$ cat src/rtl/alu_req_arbiter_pkg.sv
// Shared definitions for the two-port ALU request arbiter: funct codes, FSM state type
// and the legal-op helper used when ALU_ILLEGAL_OP_EN is defined.
package alu_req_arbiter_pkg;

    localparam int ALU_W = 32;
    localparam int OP_W  = 6;

    localparam logic [OP_W-1:0] FUNCT_ADD = 6'd32;
    localparam logic [OP_W-1:0] FUNCT_SUB = 6'd34;
    localparam logic [OP_W-1:0] FUNCT_AND = 6'd36;
    localparam logic [OP_W-1:0] FUNCT_OR  = 6'd37;
    localparam logic [OP_W-1:0] FUNCT_SLT = 6'd42;

    typedef enum logic [1:0] {
        ST_IDLE = 2'd0,
        ST_EXEC = 2'd1,
        ST_RESP = 2'd2
    } state_e;

    function automatic logic is_legal_op(input logic [OP_W-1:0] op);
        return (op == FUNCT_ADD) || (op == FUNCT_SUB) || (op == FUNCT_AND) ||
               (op == FUNCT_OR)  || (op == FUNCT_SLT);
    endfunction

endpackage

$ cat src/rtl/alu_req_arbiter_if.sv
// Request/response bundle between two requesters, the arbiter and the result consumer.
// The arbiter connects through the slave modport; the environment drives the master side.
interface alu_req_arbiter_if #(
    parameter int DATA_W = 32
);
    logic              req0_valid;
    logic              req0_ready;
    logic [DATA_W-1:0] req0_a;
    logic [DATA_W-1:0] req0_b;
    logic [5:0]        req0_op;

    logic              req1_valid;
    logic              req1_ready;
    logic [DATA_W-1:0] req1_a;
    logic [DATA_W-1:0] req1_b;
    logic [5:0]        req1_op;

    logic              resp_valid;
    logic              resp_ready;
    logic [DATA_W-1:0] resp_data;
    logic              resp_id;
    logic              resp_err;

    modport master (
        output req0_valid, req0_a, req0_b, req0_op,
        input  req0_ready,
        output req1_valid, req1_a, req1_b, req1_op,
        input  req1_ready,
        input  resp_valid, resp_data, resp_id, resp_err,
        output resp_ready
    );

    modport slave (
        input  req0_valid, req0_a, req0_b, req0_op,
        output req0_ready,
        input  req1_valid, req1_a, req1_b, req1_op,
        output req1_ready,
        output resp_valid, resp_data, resp_id, resp_err,
        input  resp_ready
    );

endinterface

$ cat src/rtl/alu_req_arbiter_alu.sv
// Combinational 32-bit ALU (ADD/SUB/AND/OR/signed SLT); unknown funct codes yield 0.
module alu_req_arbiter_alu
    import alu_req_arbiter_pkg::*;
(
    input  logic             rst_i,
    input  logic [OP_W-1:0]  op_i,
    input  logic [ALU_W-1:0] a_i,
    input  logic [ALU_W-1:0] b_i,
    output logic [ALU_W-1:0] result_o
);

    always_comb begin
        result_o = '0;
        if (!rst_i) begin
            case (op_i)
                FUNCT_ADD: result_o = a_i + b_i;
                FUNCT_SUB: result_o = a_i - b_i;
                FUNCT_AND: result_o = a_i & b_i;
                FUNCT_OR:  result_o = a_i | b_i;
                FUNCT_SLT: result_o = {{(ALU_W-1){1'b0}}, ($signed(a_i) < $signed(b_i))};
                default:   result_o = '0;
            endcase
        end
    end

endmodule

$ cat src/rtl/alu_req_arbiter.sv
// Round-robin arbiter sharing one ALU between two requesters, one operation in flight.
// Optional macro ALU_ILLEGAL_OP_EN: unknown funct codes bypass the ALU and flag resp_err.
module alu_req_arbiter
    import alu_req_arbiter_pkg::*;
#(
    parameter int DATA_W = 32
) (
    input  logic              clk,
    input  logic              reset,
    alu_req_arbiter_if.slave  bus
);

    logic [1:0]        req_valid;
    logic [1:0]        req_ready;
    logic [DATA_W-1:0] req_a  [2];
    logic [DATA_W-1:0] req_b  [2];
    logic [OP_W-1:0]   req_op [2];

    assign req_valid = {bus.req1_valid, bus.req0_valid};
    assign req_a[0]  = bus.req0_a;
    assign req_a[1]  = bus.req1_a;
    assign req_b[0]  = bus.req0_b;
    assign req_b[1]  = bus.req1_b;
    assign req_op[0] = bus.req0_op;
    assign req_op[1] = bus.req1_op;

    state_e            state_q, state_d;
    logic              last_q, last_d;
    logic [DATA_W-1:0] a_q, a_d;
    logic [DATA_W-1:0] b_q, b_d;
    logic [OP_W-1:0]   op_q, op_d;
    logic              id_q, id_d;
    logic              resp_valid_q, resp_valid_d;
    logic [DATA_W-1:0] resp_data_q, resp_data_d;
    logic [ALU_W-1:0]  alu_result;
    logic              grant;
    logic              accept;

    // On a tie the requester that did not win last time gets the ALU.
    assign grant  = (req_valid[0] && req_valid[1]) ? ~last_q : req_valid[1];
    assign accept = |req_ready;

    generate
        for (genvar gi = 0; gi < 2; gi++) begin : g_ready
            assign req_ready[gi] = ~reset && (state_q == ST_IDLE) && req_valid[gi] &&
                                   (grant == 1'(gi));
        end
    endgenerate

    alu_req_arbiter_alu u_alu (
        .rst_i    (1'b0),
        .op_i     (op_q),
        .a_i      (a_q),
        .b_i      (b_q),
        .result_o (alu_result)
    );

`ifdef ALU_ILLEGAL_OP_EN
    logic illegal_q, illegal_d;
    logic resp_err_q, resp_err_d;
`endif

    always_comb begin
        state_d      = state_q;
        last_d       = last_q;
        a_d          = a_q;
        b_d          = b_q;
        op_d         = op_q;
        id_d         = id_q;
        resp_valid_d = resp_valid_q;
        resp_data_d  = resp_data_q;
`ifdef ALU_ILLEGAL_OP_EN
        illegal_d    = illegal_q;
        resp_err_d   = resp_err_q;
`endif
        case (state_q)
            ST_IDLE: begin
                if (accept) begin
                    a_d     = req_a[grant];
                    b_d     = req_b[grant];
                    op_d    = req_op[grant];
                    id_d    = grant;
                    last_d  = grant;
                    state_d = ST_EXEC;
`ifdef ALU_ILLEGAL_OP_EN
                    illegal_d = ~is_legal_op(req_op[grant]);
`endif
                end
            end
            ST_EXEC: begin
                resp_valid_d = 1'b1;
                state_d      = ST_RESP;
`ifdef ALU_ILLEGAL_OP_EN
                resp_data_d  = illegal_q ? '0 : alu_result;
                resp_err_d   = illegal_q;
`else
                resp_data_d  = alu_result;
`endif
            end
            ST_RESP: begin
                // Release returns to IDLE; the next accept is a cycle later.
                if (bus.resp_ready) begin
                    resp_valid_d = 1'b0;
                    state_d      = ST_IDLE;
                end
            end
            default: state_d = ST_IDLE;
        endcase
    end

    always_ff @(posedge clk) begin
        if (reset) begin
            state_q      <= ST_IDLE;
            last_q       <= 1'b1;
            a_q          <= '0;
            b_q          <= '0;
            op_q         <= '0;
            id_q         <= 1'b0;
            resp_valid_q <= 1'b0;
            resp_data_q  <= '0;
`ifdef ALU_ILLEGAL_OP_EN
            illegal_q    <= 1'b0;
            resp_err_q   <= 1'b0;
`endif
        end else begin
            state_q      <= state_d;
            last_q       <= last_d;
            a_q          <= a_d;
            b_q          <= b_d;
            op_q         <= op_d;
            id_q         <= id_d;
            resp_valid_q <= resp_valid_d;
            resp_data_q  <= resp_data_d;
`ifdef ALU_ILLEGAL_OP_EN
            illegal_q    <= illegal_d;
            resp_err_q   <= resp_err_d;
`endif
        end
    end

    assign bus.req0_ready = req_ready[0];
    assign bus.req1_ready = req_ready[1];
    assign bus.resp_valid = resp_valid_q;
    assign bus.resp_data  = resp_data_q;
    // id only changes on accept, so it is already stable for the whole response.
    assign bus.resp_id    = id_q;
`ifdef ALU_ILLEGAL_OP_EN
    assign bus.resp_err   = resp_err_q;
`else
    assign bus.resp_err   = 1'b0;
`endif

endmodule

$ cat src/flat_wrapper.sv
// flat-port wrapper written by rule: the top's interface ports become plain ports
module alu_req_arbiter_flat import alu_req_arbiter_pkg::*;
#(
    parameter int DATA_W = 32
)
  (clk, reset, bus_req0_valid, bus_req0_a, bus_req0_b, bus_req0_op, bus_req0_ready, bus_req1_valid, bus_req1_a, bus_req1_b, bus_req1_op, bus_req1_ready, bus_resp_valid, bus_resp_data, bus_resp_id, bus_resp_err, bus_resp_ready);
  alu_req_arbiter_if #(.DATA_W(DATA_W)) bus_i ();
  input  logic clk;
  input  logic reset;
  input wire logic [$bits(bus_i.req0_valid)-1:0] bus_req0_valid;
  input wire logic [$bits(bus_i.req0_a)-1:0] bus_req0_a;
  input wire logic [$bits(bus_i.req0_b)-1:0] bus_req0_b;
  input wire logic [$bits(bus_i.req0_op)-1:0] bus_req0_op;
  output wire logic [$bits(bus_i.req0_ready)-1:0] bus_req0_ready;
  input wire logic [$bits(bus_i.req1_valid)-1:0] bus_req1_valid;
  input wire logic [$bits(bus_i.req1_a)-1:0] bus_req1_a;
  input wire logic [$bits(bus_i.req1_b)-1:0] bus_req1_b;
  input wire logic [$bits(bus_i.req1_op)-1:0] bus_req1_op;
  output wire logic [$bits(bus_i.req1_ready)-1:0] bus_req1_ready;
  output wire logic [$bits(bus_i.resp_valid)-1:0] bus_resp_valid;
  output wire logic [$bits(bus_i.resp_data)-1:0] bus_resp_data;
  output wire logic [$bits(bus_i.resp_id)-1:0] bus_resp_id;
  output wire logic [$bits(bus_i.resp_err)-1:0] bus_resp_err;
  input wire logic [$bits(bus_i.resp_ready)-1:0] bus_resp_ready;
  assign bus_i.req0_valid = bus_req0_valid;
  assign bus_i.req0_a = bus_req0_a;
  assign bus_i.req0_b = bus_req0_b;
  assign bus_i.req0_op = bus_req0_op;
  assign bus_req0_ready = bus_i.req0_ready;
  assign bus_i.req1_valid = bus_req1_valid;
  assign bus_i.req1_a = bus_req1_a;
  assign bus_i.req1_b = bus_req1_b;
  assign bus_i.req1_op = bus_req1_op;
  assign bus_req1_ready = bus_i.req1_ready;
  assign bus_resp_valid = bus_i.resp_valid;
  assign bus_resp_data = bus_i.resp_data;
  assign bus_resp_id = bus_i.resp_id;
  assign bus_resp_err = bus_i.resp_err;
  assign bus_i.resp_ready = bus_resp_ready;
  alu_req_arbiter #(.DATA_W(DATA_W)) u_core (.clk(clk), .reset(reset), .bus(bus_i));
endmodule
$ cat config.mk
export PLATFORM = ihp-sg13g2
export DESIGN_NAME = alu_req_arbiter_flat
export DESIGN_NICKNAME = d
export VERILOG_FILES = /design/src/rtl/alu_req_arbiter_pkg.sv /design/src/rtl/alu_req_arbiter_if.sv /design/src/rtl/alu_req_arbiter_alu.sv /design/src/rtl/alu_req_arbiter.sv /design/src/flat_wrapper.sv
export SDC_FILE = /design/constraint.sdc
export NUM_CORES = 1
export LEC_CHECK = 0
export BUFFER_PORTS_ARGS = -buffer_cell sg13g2_buf_2
export CORE_MARGIN = 18
export CORE_UTILIZATION = 55
export CTS_BUF_LIST = sg13g2_buf_8
export DETAILED_ROUTE_END_ITERATION = 7
export GPL_ROUTABILITY_DRIVEN = 0
export PLACE_DENSITY = 0.77
export SLEW_MARGIN = 20
export SYNTH_ARGS = -nofsm -noshare
export SYNTH_HDL_FRONTEND = slang
export SYNTH_SLANG_ARGS = --single-unit
$ cat constraint.sdc
create_clock -name clk -period 6.8 [get_ports clk]
set_clock_uncertainty 0.2 [all_clocks]
set_input_delay 2.04 -clock clk [delete_from_list [all_inputs] [get_ports clk]]
set_output_delay 2.04 -clock clk [all_outputs]
set_load 0.05 [all_outputs]
==> results of run 1 <==
## area by class of cell
| cell class | instances | area (um^2) |
|---|---|---|
| sequential | 107 | 5240 |
| tie | 108 | 784 |
| clock buffer | 17 | 401 |
| timing repair buffer | 272 | 2300 |
| inverter | 49 | 267 |
| fill | 1547 | 9930 |
| clock inverter | 5 | 27.2 |
| multi-input combinational | 945 | 9390 |
## how the worst min path moves through the flow
stage,start,endpoint,slack (ps),cells past startpoint
floorplan,u_core.op_q[4],u_core.op_q[4],90,2
global placement,u_core.bus.resp_valid,u_core.bus.resp_valid,100,2
detailed placement,u_core.bus.resp_valid,u_core.bus.resp_valid,100,2
CTS,u_core.bus.resp_valid,u_core.bus.resp_valid,110,2
global route,u_core.op_q[5],u_core.op_q[5],130,2
finish,u_core.bus.resp_valid,u_core.bus.resp_valid,110,2
## metal layers
layer	share of wire [%]	vias to the layer above	routed length [um]
Metal5	0.16	-	57
Metal4	2.0	7	727
Metal3	51	179	18400
Metal2	47	3935	16700
Metal1	-	4697	-
## power groups by stage
stage	Combinational [mW]	Clock [mW]	Sequential [mW]
5_1_grt	0.531	0.370	0.979
6_report	0.482	0.341	0.973
2_1_floorplan	0.370	0	0.975
4_1_cts	0.477	0.348	0.973
3_3_place_gp	0.464	0	0.980
3_5_place_dp	0.474	0	0.981
## critical path: cells and delay by family
kind | cells | cell delay, ps
compound gates | 1 | 130
simple gates | 1 | 120
buf+inv | 4 | 450
## logic make-up after synthesis
| logic type | count (synthesis) | synth area share [%] |
|---|---|---|
| and+or+nand+nor | 532 | 27.7 |
| AOI/OAI and AO/OA | 284 | 17.4 |
| buffers and inverters | 178 | 8.81 |
| DFF | 107 | 32.6 |
| muxes | 77 | 8.70 |
| xor gates and xnor gates | 52 | 4.70 |
| other | 2 | 0.0904 |
## cell usage after synthesis (3+ instances only)
library cell	number
a21oi_2	3
inv_1	49
a21o_1	12
nand3_1	36
nand4_1	11
buf_1	102
mux2_1	77
a21oi_1	80
and2_1	14
dfrbpq_1	107
nor4_2	3
o21ai_1	137
or4_1	3
nor2b_1	23
nand3b_1	3
nor4_1	4
buf_8	5
and3_1	3
a22oi_1	36
or2_1	8
xnor2_1	34
nor2_1	214
xor2_1	18
nor3_1	96
a221oi_1	16
nand2_1	73
or3_1	7
buf_2	11
buf_4	10
nand2b_1	30
## flip-flops by register name (all words and copies together), names as in the netlist
signal                 count
u_core.a_q                32
u_core.state_q             2
u_core.bus.resp_id         1
u_core.b_q                32
u_core.op_q                6
u_core.bus.resp_valid      1
u_core.last_q              1
u_core.bus.resp_data      32
## stage by stage
step	total power [mW]	instances
2_1_floorplan	1.35	1338
3_3_place_gp	1.44	1481
3_5_place_dp	1.46	1481
4_1_cts	1.80	1503
5_1_grt	1.88	1503
6_report	1.80	1503
==> qor.csv, run 1 <==
stage,metric,value,unit
routing,vias per cell,5.87,
logic_synthesis,"Top FF cell, synth",dfrbpq_1,
routing,Post-route DRC,0,
timing,RSZ-0062 raised after global routing,false,
power,Flop pwr share,54.2,%
logic_synthesis,Yosys cell types,37,
timing,Final Slew Violations,0,
clock_network,hold_buf cts,0,
logic_synthesis,cell area after synthesis,0.0161,mm^2
timing,slew of the pin with the lowest slew margin,888,ps
placement,area of placed instances,0.0180,mm^2
grt,first-pass GRT wire length,56300,um
logic_synthesis,"FF+latch count, synth",107,
power,Internal,1.31,mW
critical_path,Worst Path Required,4560,ps
final_layout,share of cells above drive strength 1,13.7,%
clock_network,clk sink count,107,
power,leakage power,696,nW
critical_path,crit path to,bus_req1_ready,
clock_network,clock slew at reported path FFs,30,ps
clock_network,CTS buffer count,17,
placement,pre-CTS WS,1840,ps
final_layout,P&R area growth vs syn,14.6,%
critical_path,R2R Setup Slk,3470,ps
final_layout,ANT cells,0,
power,Sw Pwr,486,uW
flow_run,maximum capacitance violations,0,
final_layout,"commonest non-fill, non-tap cell in the layout",nor2_1,
grt,vias in the first global route,9108,
critical_path,CP Launch Point,bus_req1_valid,
routing,Vias,8818,
critical_path,"Slowest-stage cell, CP",buf_1,
clock_network,Clock Tree Buf Depth,2,
power,Cell Pwr Density,97.5,mW/mm^2
critical_path,CP arrival,2740,ps
grt,initial antenna violation count,0,
floorplanning,IO Count,182,
floorplanning,die area,0.0428,mm^2
clock_network,post-CTS sizing,0,
critical_path,R2R depth,15,
timing,Peak Freq,201,MHz
grt,global-route Metal2 utilization,24.1,%
routing,Starting DRT DRC Count,372,
critical_path,crit path max fanout,8,
critical_path,cells along the critical path,buf_2 -> inv_1 -> a21oi_1 -> buf_1 -> and2_1 -> buf_2,
critical_path,R2R Path End,u_core.bus.resp_data[30],
logic_synthesis,top cell type's share of synthesized area,32.6,%
clock_network,Post-CTS Setup Inserts,0,
logic_synthesis,Synth Instances,1232,
floorplanning,n_taps,0,
final_layout,"Core Util, Final",65.0,%
floorplanning,Core Footprint,0.0283,mm^2
critical_path,crit end category,output port,
logic_synthesis,number of synthesis warnings,1,
grt,largest net degree at the start of global routing,17,
floorplanning,effective utilization at floorplan,56.7,%
grt,Metal3 usage,20.7,%
final_layout,nets@finish,1645,
outcome,failing checks,max-fanout violations,
timing,relative slew slack,64.6,%
outcome,outcome,"complete, but fails checks",
critical_path,startpoint class of the critical path,input port,
timing,setup TNS,0,ps
clock_network,CTS Root Cell,buf_8,
floorplanning,Row Count,44,
critical_path,cell mode on critical path,buf_2,
grt,gr busiest metal,Metal2,
timing,post-route minimum period,4980,ps
grt,grt Metal4 use,0.125,%
final_layout,most frequent cells in the layout,"nor2_1 (214), buf_2 (180), o21ai_1 (137), dfrbpq_1 (107), tiehi (107)",
routing,drt wl/cell,23.9,um
timing,max-fanout violation count,1,
power,clock network fraction of total power,19.0,%
logic_synthesis,part of the Yosys area used for sequential elements,32.6,%
power,Max VDD drop,3.04,mV
placement,Post-DP HPWL,29500,um
floorplanning,Die W,207,um
power,Gate power share,26.8,%
routing,Detailed Route WL,35900,um
logic_synthesis,main area contributors after synthesis,"dfrbpq_1 (33%), nor2_1 (9.7%), mux2_1 (8.7%)",
floorplanning,chip height,207,um
timing,final worst path period share,73.2,%
critical_path,critical path type,in2out,
timing,Finish-stage setup viols,0,
clock_network,Skew-Pair Late Insertion Delay,240,ps
logic_synthesis,largest area contributor in the netlist,dfrbpq_1,
logic_synthesis,Mapped Avg Cell Area,13.0,um^2
grt,GRT Overall Usage,11.2,%
power,Sw Share,27.1,%
grt,Overflow after GRT,0,
timing,Final WS setup,1820,ps
placement,Buffers on Ports,180,
timing,Hold WS,108,ps
worst_hold_path,hold crit path type,reg2reg,
routing,drt pass-1 iters,5,
clock_network,CTS tree,built,
critical_path,"slowest stage delay, CP",200,ps
critical_path,Critical R2R Launch,u_core.a_q[1],
clock_network,H-tree depth,4,
routing,Post-DRT Antenna Nets,0,
timing,Final Hold Fails,0,
final_layout,post-route cell area,0.0184,mm^2
(Power assumes the default switching activity.)
==> inputs of run 2 (changes only) <==
clock period = 4.7 ns   (was 6.8 ns; I/O delays follow)
==> run 2 against run 1 <==
The run still ends with max-fanout violations unresolved. Critical path depth fell by 1. Clock-buffer cell count did not move. Clock power rose by 44%. Global-route usage fell by 0.076 points. Sequential cell count did not move. Sequential share of layout area barely moved. Cell count barely moved. Register-to-register slack got worse by 2100 ps. Non-clock buffer count fell by 1. Critical endpoint unchanged. Largest cell class unchanged. Highest routed layer unchanged.
==> qor.csv, run 2 (synthesized netlist as in run 1, its figures left out) <==
stage,metric,value,unit,change
routing,Post-DRT Antenna Nets,0,,unchanged
placement,Buffers on Ports,180,,unchanged
clock_network,post-CTS sizing,0,,unchanged
floorplanning,n_taps,0,,unchanged
timing,max-fanout violation count,1,,unchanged
timing,Peak Freq,271,MHz,
routing,Detailed Route WL,35900,um,about the same
clock_network,CTS buffer count,17,,unchanged
placement,Post-DP HPWL,29600,um,was 29500 um
final_layout,most frequent cells in the layout,"nor2_1 (214), buf_2 (180), o21ai_1 (137), dfrbpq_1 (107), tiehi (107)",,unchanged
grt,largest net degree at the start of global routing,17,,unchanged
timing,RSZ-0062 raised after global routing,false,,unchanged
timing,slew of the pin with the lowest slew margin,682,ps,was 888 ps
critical_path,crit end category,output port,,unchanged
floorplanning,Core Footprint,0.0283,mm^2,unchanged
floorplanning,Row Count,44,,unchanged
clock_network,clock slew at reported path FFs,30,ps,about the same
worst_hold_path,hold crit path type,reg2reg,,unchanged
routing,vias per cell,5.91,,was 5.87
clock_network,Post-CTS Setup Inserts,0,,unchanged
grt,GRT Overall Usage,11.1,%,was 11.2%
final_layout,nets@finish,1644,,was 1645
critical_path,CP arrival,2080,ps,was 2740 ps
timing,final worst path period share,78.6,%,
floorplanning,chip height,207,um,unchanged
clock_network,Clock Tree Buf Depth,2,,unchanged
final_layout,post-route cell area,0.0184,mm^2,about the same
routing,drt wl/cell,23.9,um,about the same
timing,setup TNS,0,ps,unchanged
flow_run,maximum capacitance violations,0,,unchanged
floorplanning,die area,0.0428,mm^2,unchanged
clock_network,CTS tree,built,,unchanged
clock_network,CTS Root Cell,buf_8,,unchanged
clock_network,clk sink count,107,,unchanged
critical_path,startpoint class of the critical path,input port,,unchanged
outcome,failing checks,max-fanout violations,,unchanged
final_layout,Fill cells,1540,,was 1547
routing,Vias,8879,,was 8818
final_layout,share of cells above drive strength 1,13.7,%,about the same
final_layout,ANT cells,0,,unchanged
grt,first-pass GRT wire length,55500,um,was 56300 um
grt,vias in the first global route,8862,,was 9108
power,Max VDD drop,5.31,mV,was 3.04 mV
floorplanning,effective utilization at floorplan,56.7,%,unchanged
floorplanning,Die W,207,um,unchanged
grt,Overflow after GRT,0,,unchanged
routing,Starting DRT DRC Count,507,,was 372
critical_path,crit path max fanout,8,,unchanged
critical_path,Worst Path Required,3090,ps,was 4560 ps
floorplanning,IO Count,182,,unchanged
timing,post-route minimum period,3690,ps,
routing,Metal2 wire length,16600,um,was 16700 um
critical_path,critical path type,in2out,,unchanged
power,Cell Pwr Density,141,mW/mm^2,was 97.5 mW/mm^2
timing,Finish-stage setup viols,0,,unchanged
timing,Final Slew Violations,0,,unchanged
power,leakage power,703,nW,was 696 nW
final_layout,"commonest non-fill, non-tap cell in the layout",nor2_1,,unchanged
routing,drt pass-1 iters,5,,unchanged
timing,relative slew slack,72.8,%,was 64.6%
final_layout,P&R area growth vs syn,14.6,%,about the same
clock_network,hold_buf cts,0,,unchanged
routing,Top Metal Used,Metal5,,unchanged
outcome,outcome,"complete, but fails checks",,unchanged
placement,area of placed instances,0.0180,mm^2,about the same
routing,Metal3 WL,18400,um,about the same
routing,WL Metal4,972,um,was 727 um
timing,Final Hold Fails,0,,unchanged
routing,Post-route DRC,0,,unchanged
clock_network,Skew-Pair Late Insertion Delay,240,ps,about the same
clock_network,H-tree depth,4,,unchanged
grt,initial antenna violation count,0,,unchanged
run 2: cell count changes in the layout (fill, tap and decap cells not counted):
| cell | previous run | this run |
|---|---|---|
| buf_1 | 92 | 91 |
run 2: cell type report:
type	count	area (um^2)	area share, %
flip-flops and latches	107	5240	28.5
tie cells	108	784	4.26
clock inverters	5	27.2	0.148
clock buffers	17	401	2.18
multi-input cells	945	9390	51.0
repair buffers	271	2290	12.5
inverters	49	267	1.45
run 2: worst paths after layout:
| check | slack (ps) | cells past startpoint | end | startpoint |
|---|---|---|---|---|
| worst min-delay path | 120 | 2 | u_core.bus.resp_data[24] | u_core.bus.resp_data[24] |
| worst max register to register | 1420 | 16 | u_core.bus.resp_data[30] | u_core.b_q[13] |
| worst min register to register | 120 | 2 | u_core.bus.resp_data[24] | u_core.bus.resp_data[24] |
| worst max-delay path | 1010 | 5 | bus_req1_ready | bus_req1_valid |
run 2: routing by layer:
metal   GRT usage [%]  up-vias
Metal5              0        -
Metal4         0.0104        2
Metal3           20.4      208
Metal2           24.2     3978
Metal1              -     4691
run 2: worst max-delay path: stages:
cell	delay, ps
buf_2	70
inv_1	30
a21oi_1	270
and2_1	160
buf_2	140
run 2: power by group:
group	internal [mW]	total, mW	switching [mW]
Clock	0.267	0.491	0.223
Sequential	1.34	1.41	0.0689
Combinational	0.288	0.697	0.409
run 2: metrics by stage:
| step | utilization [%] | setup slack (ps) | hold WS [ps] | total power, mW | std cells |
|---|---|---|---|---|---|
| after detailed placement | 63.4 | 1010 | 111 | 2.10 | 1480 |
| after CTS | 64.9 | 1010 | 121 | 2.60 | 1502 |
| after floorplan | - | 939 | 88.2 | 1.95 | 1338 |
| final | 64.9 | 1010 | 119 | 2.60 | 1502 |
| after global routing | 64.9 | 961 | 138 | 2.72 | 1502 |
| after global placement | 63.4 | 1040 | 98.0 | 2.09 | 1480 |
==> inputs of run 3 (changes only) <==
CORE_UTILIZATION = 53   (was 55)
PLACE_DENSITY = 0.78   (was 0.77)
clock period = 3.1 ns   (was 4.7 ns; I/O delays follow)
==> run 3 against run 2 <==
Critical path type is now reg2reg. Combinational power up 54%. Highest routed layer unchanged. Cell count up 0.80%. Cell area up 0.52%. Sequential share of layout area down 0.15 points. Utilization down 2.3 points. Global-route usage down 0.083 points. The run still ends with max-fanout violations unresolved.
==> qor.csv, run 3 (synthesized netlist as in run 1, its figures left out) <==
stage,metric,value,unit,change
routing,Vias,8956,,was 8879
clock_network,clk sink count,107,,unchanged
clock_network,Clock Tree Buf Depth,2,,unchanged
grt,largest net degree at the start of global routing,17,,unchanged
placement,Buffers on Ports,180,,unchanged
routing,Post-route DRC,0,,unchanged
final_layout,"Core Util, Final",62.6,%,was 64.9%
power,Gate power share,27.0,%,was 26.9%
timing,Peak Freq,341,MHz,
critical_path,CP arrival,2860,ps,was 2080 ps
worst_hold_path,Hold Crit Endpoint,u_core.bus.resp_valid,,was u_core.bus.resp_data[24]
power,leakage power,773,nW,was 703 nW
routing,Post-DRT Antenna Nets,0,,unchanged
power,Sw Pwr,1.08,mW,was 701 uW
final_layout,share of cells above drive strength 1,13.7,%,about the same
critical_path,critical path type,reg2reg,,was in2out
placement,Post-DP HPWL,30100,um,was 29600 um
power,Flop pwr share,54.0,%,was 54.2%
critical_path,R2R Setup Slk,160,ps,was 1420 ps
timing,post-route minimum period,2940,ps,
timing,Finish-stage setup viols,0,,unchanged
placement,area of placed instances,0.0180,mm^2,about the same
routing,drt pass-1 iters,4,,was 5
flow_run,maximum capacitance violations,0,,unchanged
timing,final worst path period share,94.7,%,
grt,Overflow after GRT,0,,unchanged
clock_network,clock slew at reported path FFs,40,ps,was 30 ps
power,Cell Pwr Density,214,mW/mm^2,was 141 mW/mm^2
grt,vias in the first global route,9082,,was 8862
final_layout,"commonest non-fill, non-tap cell in the layout",nor2_1,,unchanged
grt,first-pass GRT wire length,57200,um,was 55500 um
worst_hold_path,hold depth,2,,unchanged
clock_network,H-tree depth,4,,unchanged
routing,Detailed Route WL,36700,um,was 35900 um
grt,initial antenna violation count,0,,unchanged
final_layout,post-route cell area,0.0185,mm^2,was 0.0184 mm^2
timing,Hold WS,108,ps,was 119 ps
timing,max-fanout violation count,1,,unchanged
clock_network,CTS buffer count,17,,unchanged
floorplanning,n_taps,0,,unchanged
power,Max VDD drop,5.12,mV,was 5.31 mV
floorplanning,chip height,210,um,was 207 um
placement,pre-CTS WS,225,ps,was 1010 ps
critical_path,crit end category,flop,,was output port
final_layout,most frequent cells in the layout,"nor2_1 (214), buf_2 (181), o21ai_1 (137), dfrbpq_1 (107), tiehi (107)",,"was nor2_1 (214), buf_2 (180), o21ai_1 (137), dfrbpq_1 (107), tiehi (107)"
floorplanning,IO Count,182,,unchanged
critical_path,cells along the critical path,nand2b_1 -> a221oi_1 -> o21ai_1 -> or3_1 -> nand3b_1 -> nand4_1 -> nand4_1 -> a21oi_2 -> nor3_1 -> nor4_2 -> nor3_1 -> or4_1 -> a22oi_1 -> mux2_1 -> nand2_2,,was buf_2 -> inv_1 -> a21oi_1 -> and2_1 -> buf_2
final_layout,Finished Layout Cells,1514,,was 1502
critical_path,Worst Path Required,3020,ps,was 3090 ps
placement,Placed Cells,1488,,was 1480
power,Overall Power,3.96,mW,was 2.60 mW
final_layout,nets@finish,1656,,was 1644
clock_network,Skew-Pair Late Insertion Delay,250,ps,was 240 ps
worst_hold_path,HP Start,u_core.bus.resp_valid,,was u_core.bus.resp_data[24]
power,Sw Share,27.3,%,was 27.0%
timing,relative slew slack,66.4,%,was 72.8%
clock_network,CTS Root Cell,buf_8,,unchanged
outcome,outcome,"complete, but fails checks",,unchanged
critical_path,startpoint class of the critical path,flop,,was input port
timing,slew of the pin with the lowest slew margin,844,ps,was 682 ps
floorplanning,Core Footprint,0.0296,mm^2,was 0.0283 mm^2
floorplanning,Row Count,45,,was 44
timing,Final Hold Fails,0,,unchanged
critical_path,crit path max fanout,8,,unchanged
power,Internal,2.87,mW,was 1.89 mW
worst_hold_path,hold crit path type,reg2reg,,unchanged
critical_path,"Buf+Inv Stages, Crit Path",0,,was 3
timing,Final WS setup,165,ps,was 1010 ps
clock_network,post-CTS sizing,0,,unchanged
critical_path,"Slowest-stage cell, CP",dfrbpq_1,,was a21oi_1
clock_network,CTS tree,built,,unchanged
final_layout,P&R area growth vs syn,15.2,%,was 14.6%
critical_path,"slowest stage delay, CP",260,ps,was 270 ps
outcome,failing checks,max-fanout violations,,unchanged
timing,setup TNS,0,ps,unchanged
routing,vias per cell,5.92,,was 5.91
floorplanning,Die W,210,um,was 207 um
routing,Starting DRT DRC Count,500,,was 507
timing,Final Slew Violations,0,,unchanged
routing,drt wl/cell,24.3,um,was 23.9 um
floorplanning,die area,0.0441,mm^2,was 0.0428 mm^2
critical_path,R2R Path End,u_core.bus.resp_data[27],,was u_core.bus.resp_data[30]
critical_path,R2R depth,15,,was 16
critical_path,Critical R2R Launch,u_core.b_q[1],,was u_core.b_q[13]
grt,GRT Overall Usage,11.0,%,was 11.1%
final_layout,ANT cells,0,,unchanged
critical_path,critical path's top delay family,simple AND/OR/NAND/NOR gates,,was compound AO/OA/AOI/OAI gates
floorplanning,effective utilization at floorplan,54.3,%,was 56.7%
power,clock network fraction of total power,19.0,%,was 18.9%
## run 3: worst max-delay path by stage
| stage | depth (start not counted) | slack [ps] | start | endpoint |
|---|---|---|---|---|
| after floorplan | 5 | 300 | bus_req1_valid | bus_req0_ready |
| after global placement | 15 | 310 | u_core.a_q[1] | u_core.bus.resp_data[30] |
| after detailed placement | 15 | 230 | u_core.a_q[1] | u_core.bus.resp_data[30] |
| after CTS | 15 | 210 | u_core.a_q[1] | u_core.bus.resp_data[30] |
| after global routing | 15 | -20 | u_core.b_q[1] | u_core.bus.resp_data[27] |
| final | 15 | 160 | u_core.b_q[1] | u_core.bus.resp_data[27] |
## run 3: routing by layer
metal | part of all wire [%] | wire length [um] | global-route usage [%]
Metal3 | 51 | 18700 | 20.2
Metal4 | 3.5 | 1300 | 0.0599
Metal5 | 0.016 | 6 | 0
Metal2 | 45 | 16700 | 24.1
## run 3: cell type report
type	count	area (um^2)
tie cells	108	784
inverters	49	267
clock inverters	5	27.2
multi-input cells	945	9390
fillers	1621	11100
clock buffers	17	401
repair buffers	283	2390
flip-flops and latches	107	5240
## run 3: power by group through the flow
stage / sequential (mW) / combinational (mW) / clock, mW
after floorplan: 2.14 / 0.812 / 0
after global placement: 2.15 / 1.03 / 0
after detailed placement: 2.15 / 1.05 / 0
after CTS: 2.13 / 1.05 / 0.772
after global routing: 2.15 / 1.17 / 0.820
final: 2.14 / 1.07 / 0.754
## run 3: worst min-delay path, cell delays in order (launching register included)
cell	delay (ps)
dfrbpq_1	180
inv_1	30
a221oi_1	60
## run 3: repair_timing
item,in CTS,in global routing
setup endpoints to repair,0,6
hold buffers,0,0
setup buffers,0,4
